<file path="src/rtl/demux_pkg.sv">
// Shared types for the 1-to-2 buffered stream demultiplexer and its
// per-output queues.
package demux_pkg;

    localparam int QDEPTH = 2;

    typedef logic [1:0] qcount_t;
    typedef logic       qptr_t;

endpackage

</file>
<file path="src/rtl/queue2_buf.sv">
// Two-entry val/rdy FIFO with registered output and no bypass path.
// A full queue refuses enqueue even when it dequeues in the same cycle.
module queue2_buf
    import demux_pkg::*;
#(
    parameter int NBITS = 4
) (
    input  logic             clk,
    input  logic             rst,
    input  logic             enq_val,
    output logic             enq_rdy,
    input  logic [NBITS-1:0] enq_msg,
    output logic             deq_val,
    input  logic             deq_rdy,
    output logic [NBITS-1:0] deq_msg
);

    logic [NBITS-1:0] entry_q [QDEPTH];
    qcount_t          count_q, count_d;
    qptr_t            head_q, head_d;
    qptr_t            tail_q, tail_d;
    logic             enq, deq;

    assign enq_rdy = !rst && (count_q != qcount_t'(QDEPTH));
    assign deq_val = (count_q != '0);
    assign deq_msg = deq_val ? entry_q[head_q] : '0;

    assign enq = enq_val && enq_rdy;
    assign deq = deq_val && deq_rdy && !rst;

    always_comb begin
        count_d = count_q;
        head_d  = head_q;
        tail_d  = tail_q;
        if (enq) begin
            tail_d = ~tail_q;
        end
        if (deq) begin
            head_d = ~head_q;
        end
        if (enq && !deq) begin
            count_d = count_q + 2'd1;
        end else if (deq && !enq) begin
            count_d = count_q - 2'd1;
        end
    end

    always_ff @(posedge clk) begin
        if (rst) begin
            count_q    <= '0;
            head_q     <= '0;
            tail_q     <= '0;
            entry_q[0] <= '0;
            entry_q[1] <= '0;
        end else begin
            count_q <= count_d;
            head_q  <= head_d;
            tail_q  <= tail_d;
            if (enq) begin
                entry_q[tail_q] <= enq_msg;
            end
        end
    end

endmodule

</file>
<file path="src/rtl/demux2_4b_buf.sv">
// Registered 1-to-2 stream demultiplexer: steers each input message to one
// of two private queues so a stalled consumer never blocks the other.
module demux2_4b_buf
    import demux_pkg::*;
#(
    parameter int NBITS = 4
) (
    input  logic             clk,
    input  logic             rst,
    input  logic             in_val,
    output logic             in_rdy,
    input  logic             in_sel,
    input  logic [NBITS-1:0] in_msg,
    output logic             out0_val,
    input  logic             out0_rdy,
    output logic [NBITS-1:0] out0_msg,
    output logic             out1_val,
    input  logic             out1_rdy,
    output logic [NBITS-1:0] out1_msg
);

    logic enq0_rdy, enq1_rdy;

    // in_rdy looks only at the selected queue's state, never at in_val.
    assign in_rdy = in_sel ? enq1_rdy : enq0_rdy;

    queue2_buf #(.NBITS(NBITS)) u_q0 (
        .clk     (clk),
        .rst     (rst),
        .enq_val (in_val && !in_sel),
        .enq_rdy (enq0_rdy),
        .enq_msg (in_msg),
        .deq_val (out0_val),
        .deq_rdy (out0_rdy),
        .deq_msg (out0_msg)
    );

    queue2_buf #(.NBITS(NBITS)) u_q1 (
        .clk     (clk),
        .rst     (rst),
        .enq_val (in_val && in_sel),
        .enq_rdy (enq1_rdy),
        .enq_msg (in_msg),
        .deq_val (out1_val),
        .deq_rdy (out1_rdy),
        .deq_msg (out1_msg)
    );

endmodule

</file>
<file path="config.mk">
export PLATFORM = asap7
export DESIGN_NAME = demux2_4b_buf
export DESIGN_NICKNAME = d
export VERILOG_FILES = /design/src/rtl/demux_pkg.sv /design/src/rtl/queue2_buf.sv /design/src/rtl/demux2_4b_buf.sv
export SDC_FILE = /design/constraint.sdc
export NUM_CORES = 1
export LEC_CHECK = 0
export ABC_AREA = 1
export BUFFER_PORTS_ARGS = -buffer_cell BUFx3_ASAP7_75t_R
export CORE_ASPECT_RATIO = 0.6
export CORE_MARGIN = 1.2
export CORE_UTILIZATION = 51
export CORNER = TC
export DETAILED_ROUTE_END_ITERATION = 6
export PLACE_DENSITY = 0.83
export SKIP_CTS_REPAIR_TIMING = 1
export SLEW_MARGIN = 20
export SYNTH_ARGS = -nofsm -noshare
export SYNTH_HDL_FRONTEND = slang
export SYNTH_HIERARCHICAL = 1
export SYNTH_MINIMUM_KEEP_SIZE = 0
export SYNTH_SLANG_ARGS = --single-unit
</file>
<file path="constraint.sdc">
# times in ps, capacitances in fF
create_clock -name clk -period 190 [get_ports clk]
set_clock_uncertainty 15 [all_clocks]
set_input_delay 28.5 -clock clk [delete_from_list [all_inputs] [get_ports clk]]
set_output_delay 28.5 -clock clk [all_outputs]
set_load 2 [all_outputs]
</file>
## After elaboration in Yosys (flattened, before gate mapping)

Memories as Yosys holds them, arrays and structs flattened. A register that Yosys moved wholly into a read port is not among the register bits.
Index checks and enable logic that the tools add are counted.

- Bitwise operators: 4
- Equal/unequal tests: 2
- Multiplexer cells: 25
- Reduce and logical (&&, ||, !) cells: 26
- Add/sub/neg operators: 4

Operators by type and width:

| cell | number |
|---|---|
| 1-bit two-way mux | 17 |
| 4-bit two-way mux | 4 |
| 1-bit logical AND | 14 |
| 2-bit two-way mux | 4 |
| 2-bit nonzero test | 4 |
| 4-bit OR reduction | 2 |
| 1-bit zero test | 6 |
| 2-bit by 1-bit adder with 2-bit output, second input constant | 2 |
| 2-bit != test, second input constant | 2 |
| 1-bit NOT | 4 |
| 2-bit by 1-bit subtractor with 2-bit output, second input constant | 2 |

- Bits in writable memories: 16
- Bits in registers: 8
- Word-level logic and storage cells: 69
- Memories: 2

Memories:

| name | depth | bits a word | rd ports | clocked after Yosys merged registers in | wr ports | line | source |
|---|---|---|---|---|---|---|---|
| u_q0.entry_q | 2 | 4 | 1 | 1 | 2 | queue2_buf.sv:18 | `logic [NBITS-1:0] entry_q [QDEPTH];` |
| u_q1.entry_q | 2 | 4 | 1 | 1 | 2 | queue2_buf.sv:18 |  |

## Logic depth before layout (Yosys ltp)

Gate-level depths: netlist of the first run.

- Depth in word-level cells: 8
- Gate-level depth with buffers: 6

## By module

The synthesis of the first run kept the hierarchy.

By module, submodules not included:

| module | sequential area each (sq um) | times used | area each (sq um) | cells an instance |
|---|---|---|---|---|
| queue2_buf | 3.791 | 2 | 9.142 | 72 |
| demux2_4b_buf | 0.000 | 1 | 0.671 | 6 |

## Least setup slack after synthesis of the first run

No wires, ideal clock.

- Path type: reg-to-reg
- Start: reg u_q0.count_q[1]
- End: mem u_q0.entry_q[0][1]
- Arrival time: 180.3 ps
- Cell stages (with the launch flop): 7
- Path slack: -26.6 ps
- Path buffers: 1
- Path through: DFFHQNx1 INVx3 AOI21x1 NAND2x2 BUFx6f OR3x1 OAI21x1

RTL lines:

| element | line | source |
|---|---|---|
| start, declared | queue2_buf.sv:19 | `qcount_t count_q, count_d;` |
| start signal, assigned | queue2_buf.sv:56 | `count_q <= count_d;` |
| end, declared | queue2_buf.sv:18 |  |

## Final worst setup path of the first run

- Start: reg u_q0.count_q[0]
- End: out out0_msg[0]

- Longest elaborated chain between the ends: 2

Ends and longest elaborated chain:

| element | line | source |
|---|---|---|
| 2-bit nonzero test | queue2_buf.sv:25 | `assign deq_val = (count_q != '0);` |
| 4-bit two-way mux | queue2_buf.sv:26 | `assign deq_msg = deq_val ? entry_q[head_q] : '0;` |
| end, declared | demux2_4b_buf.sv:16 | `output logic [NBITS-1:0] out0_msg,` |

No other way between the ends.

==> impl_metrics.py, run 1 <==
metrics = {
    "synth": {
        "synth_area_um2": 19.0,
        "yosys.cell_types.count": 18,
        "synth-seq-area-share_pct": 40.0,
        "synth_fp_nets": 160,
        "synthXorXnorAreaFrac_pct": 0,
        "synthAdderAreaFrac_pct": 0,
        "yosys.area_share.simple_pct": 23.2,
        "synth_compound_area_share_pct": 27.8,
        "synth_seq_cells": 26,
        "synth_comb_area_leader": "compound AO/OA/AOI/OAI gates",
        "yosysWarningCount": 34,
        "syn_inst": 150,
        "avgSynthCellArea_um2": 0.126,
    },
    "route": {
        "antenna_left": 0,
        "avgRoutedWirePerCell_um": 1.54,
        "first_pass_iters": 2,
        "drt_iter0_drc": 16,
        "routed_wl_um": 370,
        "vias": 1445,
        "drc": 0,
        "routed_via_density": 6.02,
    },
    "critical_path": {
        "cp-end-kind": "output port",
        "worstPathMaxFanout": 6,
        "required_ps": 147,
        "critPathKind": "reg2out",
        "arrival_ps": 221,
        "max_stage_delay_ps": 72,
        "crit_path_start_kind": "flop",
        "path_cells": "BUFx3, NAND2x2, OA211x2, BUFx6f",
        "cp_slowest_cell": "DFFHQNx1",
    },
    "flow_run": {
        "cap_violations": 0,
    },
    "placement": {
        "place.gp.congestion": 0.522,
        "placed_cells": 216,
        "hpwl_um": 276,
        "place_ws_ps": -23.1,
        "port_buffers": 20,
        "placed_cell_area_um2": 22.9,
    },
    "power": {
        "p_switching_uw": 89.6,
        "pwr-share-comb_pct": 21.5,
        "pwr-share-clk_pct": 22.2,
        "p_int_uw": 221,
        "p_per_area_nw_per_um2": 11800,
        "power_frac_seq_pct": 56.3,
        "p_leak_nw": 29.1,
        "irDropWorstVdd_mv": 3.53,
        "p_sw_share_pct": 28.9,
    },
    "cells_and_area": {
        "instances_no_fill": 240,
        "finalNetCount": 219,
        "layout_commonest_cell": "BUFx3",
        "layout_common_cells": "BUFx3, DFFHQNx1, OAI21x1",
        "layout-drive-gt1-share_pct": 46.2,
        "diodes": 0,
        "final_area_um2": 26.4,
        "syn_to_final_growth_pct": 39.1,
    },
    "min_path": {
        "hold_path_class": "in2reg",
    },
    "sta": {
        "max_slew_margin_pct": 77.1,
        "fin_crit_ps": 264,
        "max_freq_ghz": 3.79,
        "layout_setup_ws_ps": -74.1,
        "setup_tns_ps": -1382,
        "setup_viol": 37,
        "holdWs_ps": 4.95,
        "fin_crit_sh_pct": 139,
        "hold_viol_final": 0,
        "worstMarginPinSlew_ps": 73.3,
        "rsz0062_at_grt": "true",
        "maxSlewViolCount": 0,
    },
    "clock_tree": {
        "cts_max_path_buffers": 2,
        "clkLatencyLatePin_ps": 51,
        "cts_sinks": 26,
        "clk_pin_slew_ps": 46,
        "cts-root-buf": "BUFx2",
        "cts_inserted_buffers": 3,
        "cts_tree": "done",
        "cts.htree.levels": 1,
    },
    "global_route": {
        "grt_pass1_vias": 1339,
        "grt_max_degree": 16,
        "gr-total-overflow": 0,
        "grt_pass1_wl_um": 554,
        "grt_usage_pct": 5.78,
    },
    "floorplan": {
        "die_y_um": 7.12,
        "io_pins": 21,
        "row_count": 16,
        "die_x_um": 10.3,
        "die_area_um2": 73.1,
        "initial_utilization_pct": 56.4,
        "coreArea_um2": 33.6,
    },
    "status": {
        "status": "finished, violations left",
        "violations": "negative setup slack",
    },
}
cells in the mapped netlist (all sizes together):
cell type	n	area (um2)
INV	27	1.25
OAI21	24	2.80
AND2	6	0.583
DFFHQN	26	7.58
NAND2	17	1.72
AOI21	10	1.17
BUF	4	0.437
AO21	4	0.379
AND3	2	0.175
OR3	16	1.40
NOR2	6	0.525
OA211	8	0.933
kinds of logic after synthesis:
| logic type | after synthesis |
|---|---|
| flip-flops | 26 |
| buffers and inverters | 31 |
| AO/OA/AOI/OAI | 46 |
| AND/OR/NAND/NOR | 47 |
through the flow:
step	utilization [%]	power, mW
3_3_place_gp	68.2	0.233
4_1_cts	69.1	0.296
5_1_grt	78.5	0.319
2_1_floorplan	-	0.216
6_report	78.5	0.311
3_5_place_dp	68.2	0.234
flip-flops by register name, summed over array words and instances, names as in the netlist, named ones only:
register and flops:
u_q0/head_q 1, u_q1/entry_q 8, u_q0/entry_q 8, u_q1/count_q 2, u_q0/tail_q 1, u_q1/head_q 1
u_q0/count_q 2, u_q1/tail_q 1
per-layer routing:
layer / wire, um / GRT usage, % / share of wire (%)
M7: 0 / 0 / 0
M3: 171 / 11.7 / 46
M4: 33 / 2.32 / 8.9
M2: 156 / 12.1 / 42
M5: 8 / 1.95 / 2.2
M6: 0 / 0 / 0
power by group through the flow:
| stage | logic (mW) | registers, mW | clock network, mW |
|---|---|---|---|
| floorplan | 0.0332 | 0.182 | 0 |
| global placement | 0.0504 | 0.182 | 0 |
| detailed placement | 0.0518 | 0.183 | 0 |
| CTS | 0.0518 | 0.175 | 0.0693 |
| global route | 0.0697 | 0.175 | 0.0746 |
| finish | 0.0667 | 0.175 | 0.0690 |
worst paths after layout:
| check | cells after the start | endpoint | slack (ps) | startpoint |
|---|---|---|---|---|
| hold reg to reg | 1 | u_q0/entry_q[1][0]$_SDFFCE_PN0P_ | 35 | u_q0/entry_q[1][0]$_SDFFCE_PN0P_ |
| hold / removal | 5 | u_q1/entry_q[0][1]$_SDFFCE_PN0P_ | 5 | in_msg[1] |
| setup reg to reg | 6 | u_q1/entry_q[1][2]$_SDFFCE_PN0P_ | -31 | u_q1/count_q[1]$_SDFFE_PP0P_ |
| setup / recovery | 4 | out0_msg[0] | -74 | u_q0/count_q[0]$_SDFFE_PP0P_ |
critical path, delay by kind of cell, from the launching register on:
kind                   cells  cell delay, ps
and+or+nand+nor            1              12
AOI/OAI and AO/OA          1              39
DFF                        1              72
buffers and inverters      2              46
final cells by class:
class / count / area, um2
Clock buffer: 3 / 0.219
Clock inverter: 1 / 0.0729
Fill cell: 134 / 7.23
Inverter: 27 / 1.28
Multi-Input combinational cell: 95 / 10.6
Sequential cell: 26 / 7.58
Tap cell: 32 / 0.933
Timing Repair Buffer: 56 / 5.69
Note: power is estimated with default switching activity, not from simulation.
==> run 2: changes to the inputs <==
--- a/config.mk
+++ b/config.mk
@@ -6,13 +6,13 @@
 export NUM_CORES = 1
 export LEC_CHECK = 0
 export ABC_AREA = 1
-export BUFFER_PORTS_ARGS = -buffer_cell BUFx3_ASAP7_75t_R
+export BUFFER_PORTS_ARGS = -buffer_cell BUFx2_ASAP7_75t_R
 export CORE_ASPECT_RATIO = 0.6
 export CORE_MARGIN = 1.2
-export CORE_UTILIZATION = 51
+export CORE_UTILIZATION = 55
 export CORNER = TC
 export DETAILED_ROUTE_END_ITERATION = 6
-export PLACE_DENSITY = 0.83
+export PLACE_DENSITY = 0.85
 export SKIP_CTS_REPAIR_TIMING = 1
 export SLEW_MARGIN = 20
 export SYNTH_ARGS = -nofsm -noshare
==> constraint.sdc (replaced) <==
# times in ps, capacitances in fF
create_clock -name clk -period 280 [get_ports clk]
set_clock_uncertainty 15 [all_clocks]
set_input_delay 42 -clock clk [delete_from_list [all_inputs] [get_ports clk]]
set_output_delay 42 -clock clk [all_outputs]
set_load 2 [all_outputs]
==> impl_metrics.py, run 2 (same netlist as run 1, synthesis figures left out) <==
metrics = {
    "sta": {
        "maxSlewViolCount": 0,
        "hold_viol_final": 0,
        "max_freq_ghz": 3.57,
        "fin_crit_ps": 280,
        "rsz0062_at_grt": "true",
        "fin_crit_sh_pct": 100,
        "holdWs_ps": 4.51,
        "worstMarginPinSlew_ps": 73.2,
        "max_slew_margin_pct": 77.1,
        "setup_viol": 1,
        "layout_setup_ws_ps": -0.373,
    },
    "route": {
        "avgRoutedWirePerCell_um": 1.56,
        "wl_m3_um": 151,
        "routed_via_density": 6.20,
        "routed_wl_um": 325,
        "wl_m2_um": 136,
        "vias": 1295,
        "first_pass_iters": 2,
        "drt_iter0_drc": 13,
        "drc": 0,
        "routed-wl-m4_um": 26,
        "antenna_left": 0,
    },
    "global_route": {
        "grt_pass1_vias": 1253,
        "gr-total-overflow": 0,
        "grt_pass1_wl_um": 539,
        "grt_max_degree": 16,
        "grt_usage_pct": 5.94,
    },
    "floorplan": {
        "row_count": 16,
        "die_x_um": 9.98,
        "coreArea_um2": 32.4,
        "die_y_um": 6.95,
        "initial_utilization_pct": 58.5,
        "io_pins": 21,
        "die_area_um2": 69.3,
    },
    "clock_tree": {
        "cts_max_path_buffers": 2,
        "cts_tree": "done",
        "cts_inserted_buffers": 3,
        "cts.htree.levels": 1,
        "cts-root-buf": "BUFx2",
        "cts_sinks": 26,
        "clk_pin_slew_ps": 45,
        "clkLatencyLatePin_ps": 51,
    },
    "cells_and_area": {
        "layout_common_cells": "DFFHQNx1, INVx1, OAI21x1",
        "final_area_um2": 22.2,
        "instances_no_fill": 209,
        "multi_input_area_um2": 9.80,
        "layout_commonest_cell": "DFFHQNx1",
        "syn_to_final_growth_pct": 17.2,
        "finalNetCount": 188,
        "layout-drive-gt1-share_pct": 31.6,
        "regArea_um2": 7.58,
        "top_regs": "u_q0/entry_q: 8 flops, u_q1/entry_q: 8 flops",
        "fillers": 180,
        "diodes": 0,
    },
    "placement": {
        "place.gp.congestion": 0.509,
        "hpwl_um": 269,
        "port_buffers": 20,
        "placed_cells": 198,
        "placed_cell_area_um2": 20.9,
    },
    "critical_path": {
        "required_ps": 223,
        "arrival_ps": 223,
        "cp-end-kind": "output port",
        "worstPathMaxFanout": 6,
        "critPathKind": "reg2out",
        "crit_path_start_kind": "flop",
    },
    "power": {
        "power_uw": 196,
        "irDropWorstVdd_mv": 2.55,
        "p_leak_nw": 21.2,
        "p_per_area_nw_per_um2": 8840,
    },
    "flow_run": {
        "cap_violations": 0,
    },
    "min_path": {
        "hold_path_class": "in2reg",
    },
    "status": {
        "status": "finished, violations left",
        "violations": "negative setup slack",
    },
}
==> run 2: where the power goes <==
group          total [mW]  switching (mW)  internal [mW]
sequential          0.120         0.00536          0.115
combinational      0.0302          0.0174         0.0128
clock              0.0461          0.0334         0.0127
==> run 2: per-stage QoR <==
| stage | util [%] | TNS (ps) | setup slack [ps] |
|---|---|---|---|
| 2_1_floorplan | - | 0 | 63.4 |
| 3_3_place_gp | 64.5 | 0 | 57.9 |
| 3_5_place_dp | 64.5 | 0 | 50.3 |
| 4_1_cts | 65.4 | -0.290 | -0.290 |
| 5_1_grt | 68.5 | -31.6 | -8.33 |
| 6_report | 68.5 | -0.373 | -0.373 |
==> run 2: worst paths after layout <==
path                                    start                               end  slack (ps)  depth (start not counted)
min reg2reg  u_q0/entry_q[1][3]$_SDFFCE_PN0P_  u_q0/entry_q[1][3]$_SDFFCE_PN0P_          35                          1
min                                 in_msg[0]  u_q0/entry_q[0][0]$_SDFFCE_PN0P_           5                          4
max              u_q1/count_q[1]$_SDFFE_PP0P_                       out1_msg[1]        -0.4                          4
max reg2reg      u_q0/count_q[1]$_SDFFE_PP0P_      u_q0/count_q[1]$_SDFFE_PP0P_          21                          8
==> run 2: worst max-delay path, stage by stage (launching register included) <==
cell and delay (ps):
DFFHQNx1 71, BUFx3 26, NAND2x2 13, OA211x2 43, BUFx6f 19
==> run 2: final cells by class <==
cell class                      count  area share (%)
Inverter                           27            5.64
Multi-Input combinational cell     93            44.1
Tap cell                           32            4.20
Clock buffer                        3           0.984
Clock inverter                      1           0.328
Timing Repair Buffer               27            10.6
Sequential cell                    26            34.1
==> run 2: metal layers <==
layer	part of all wire [%]	GRT usage [%]
M2	42	13.6
M3	46	11.2
M4	8.0	2.17
M5	3.1	1.96
M6	0	0
M7	0	0
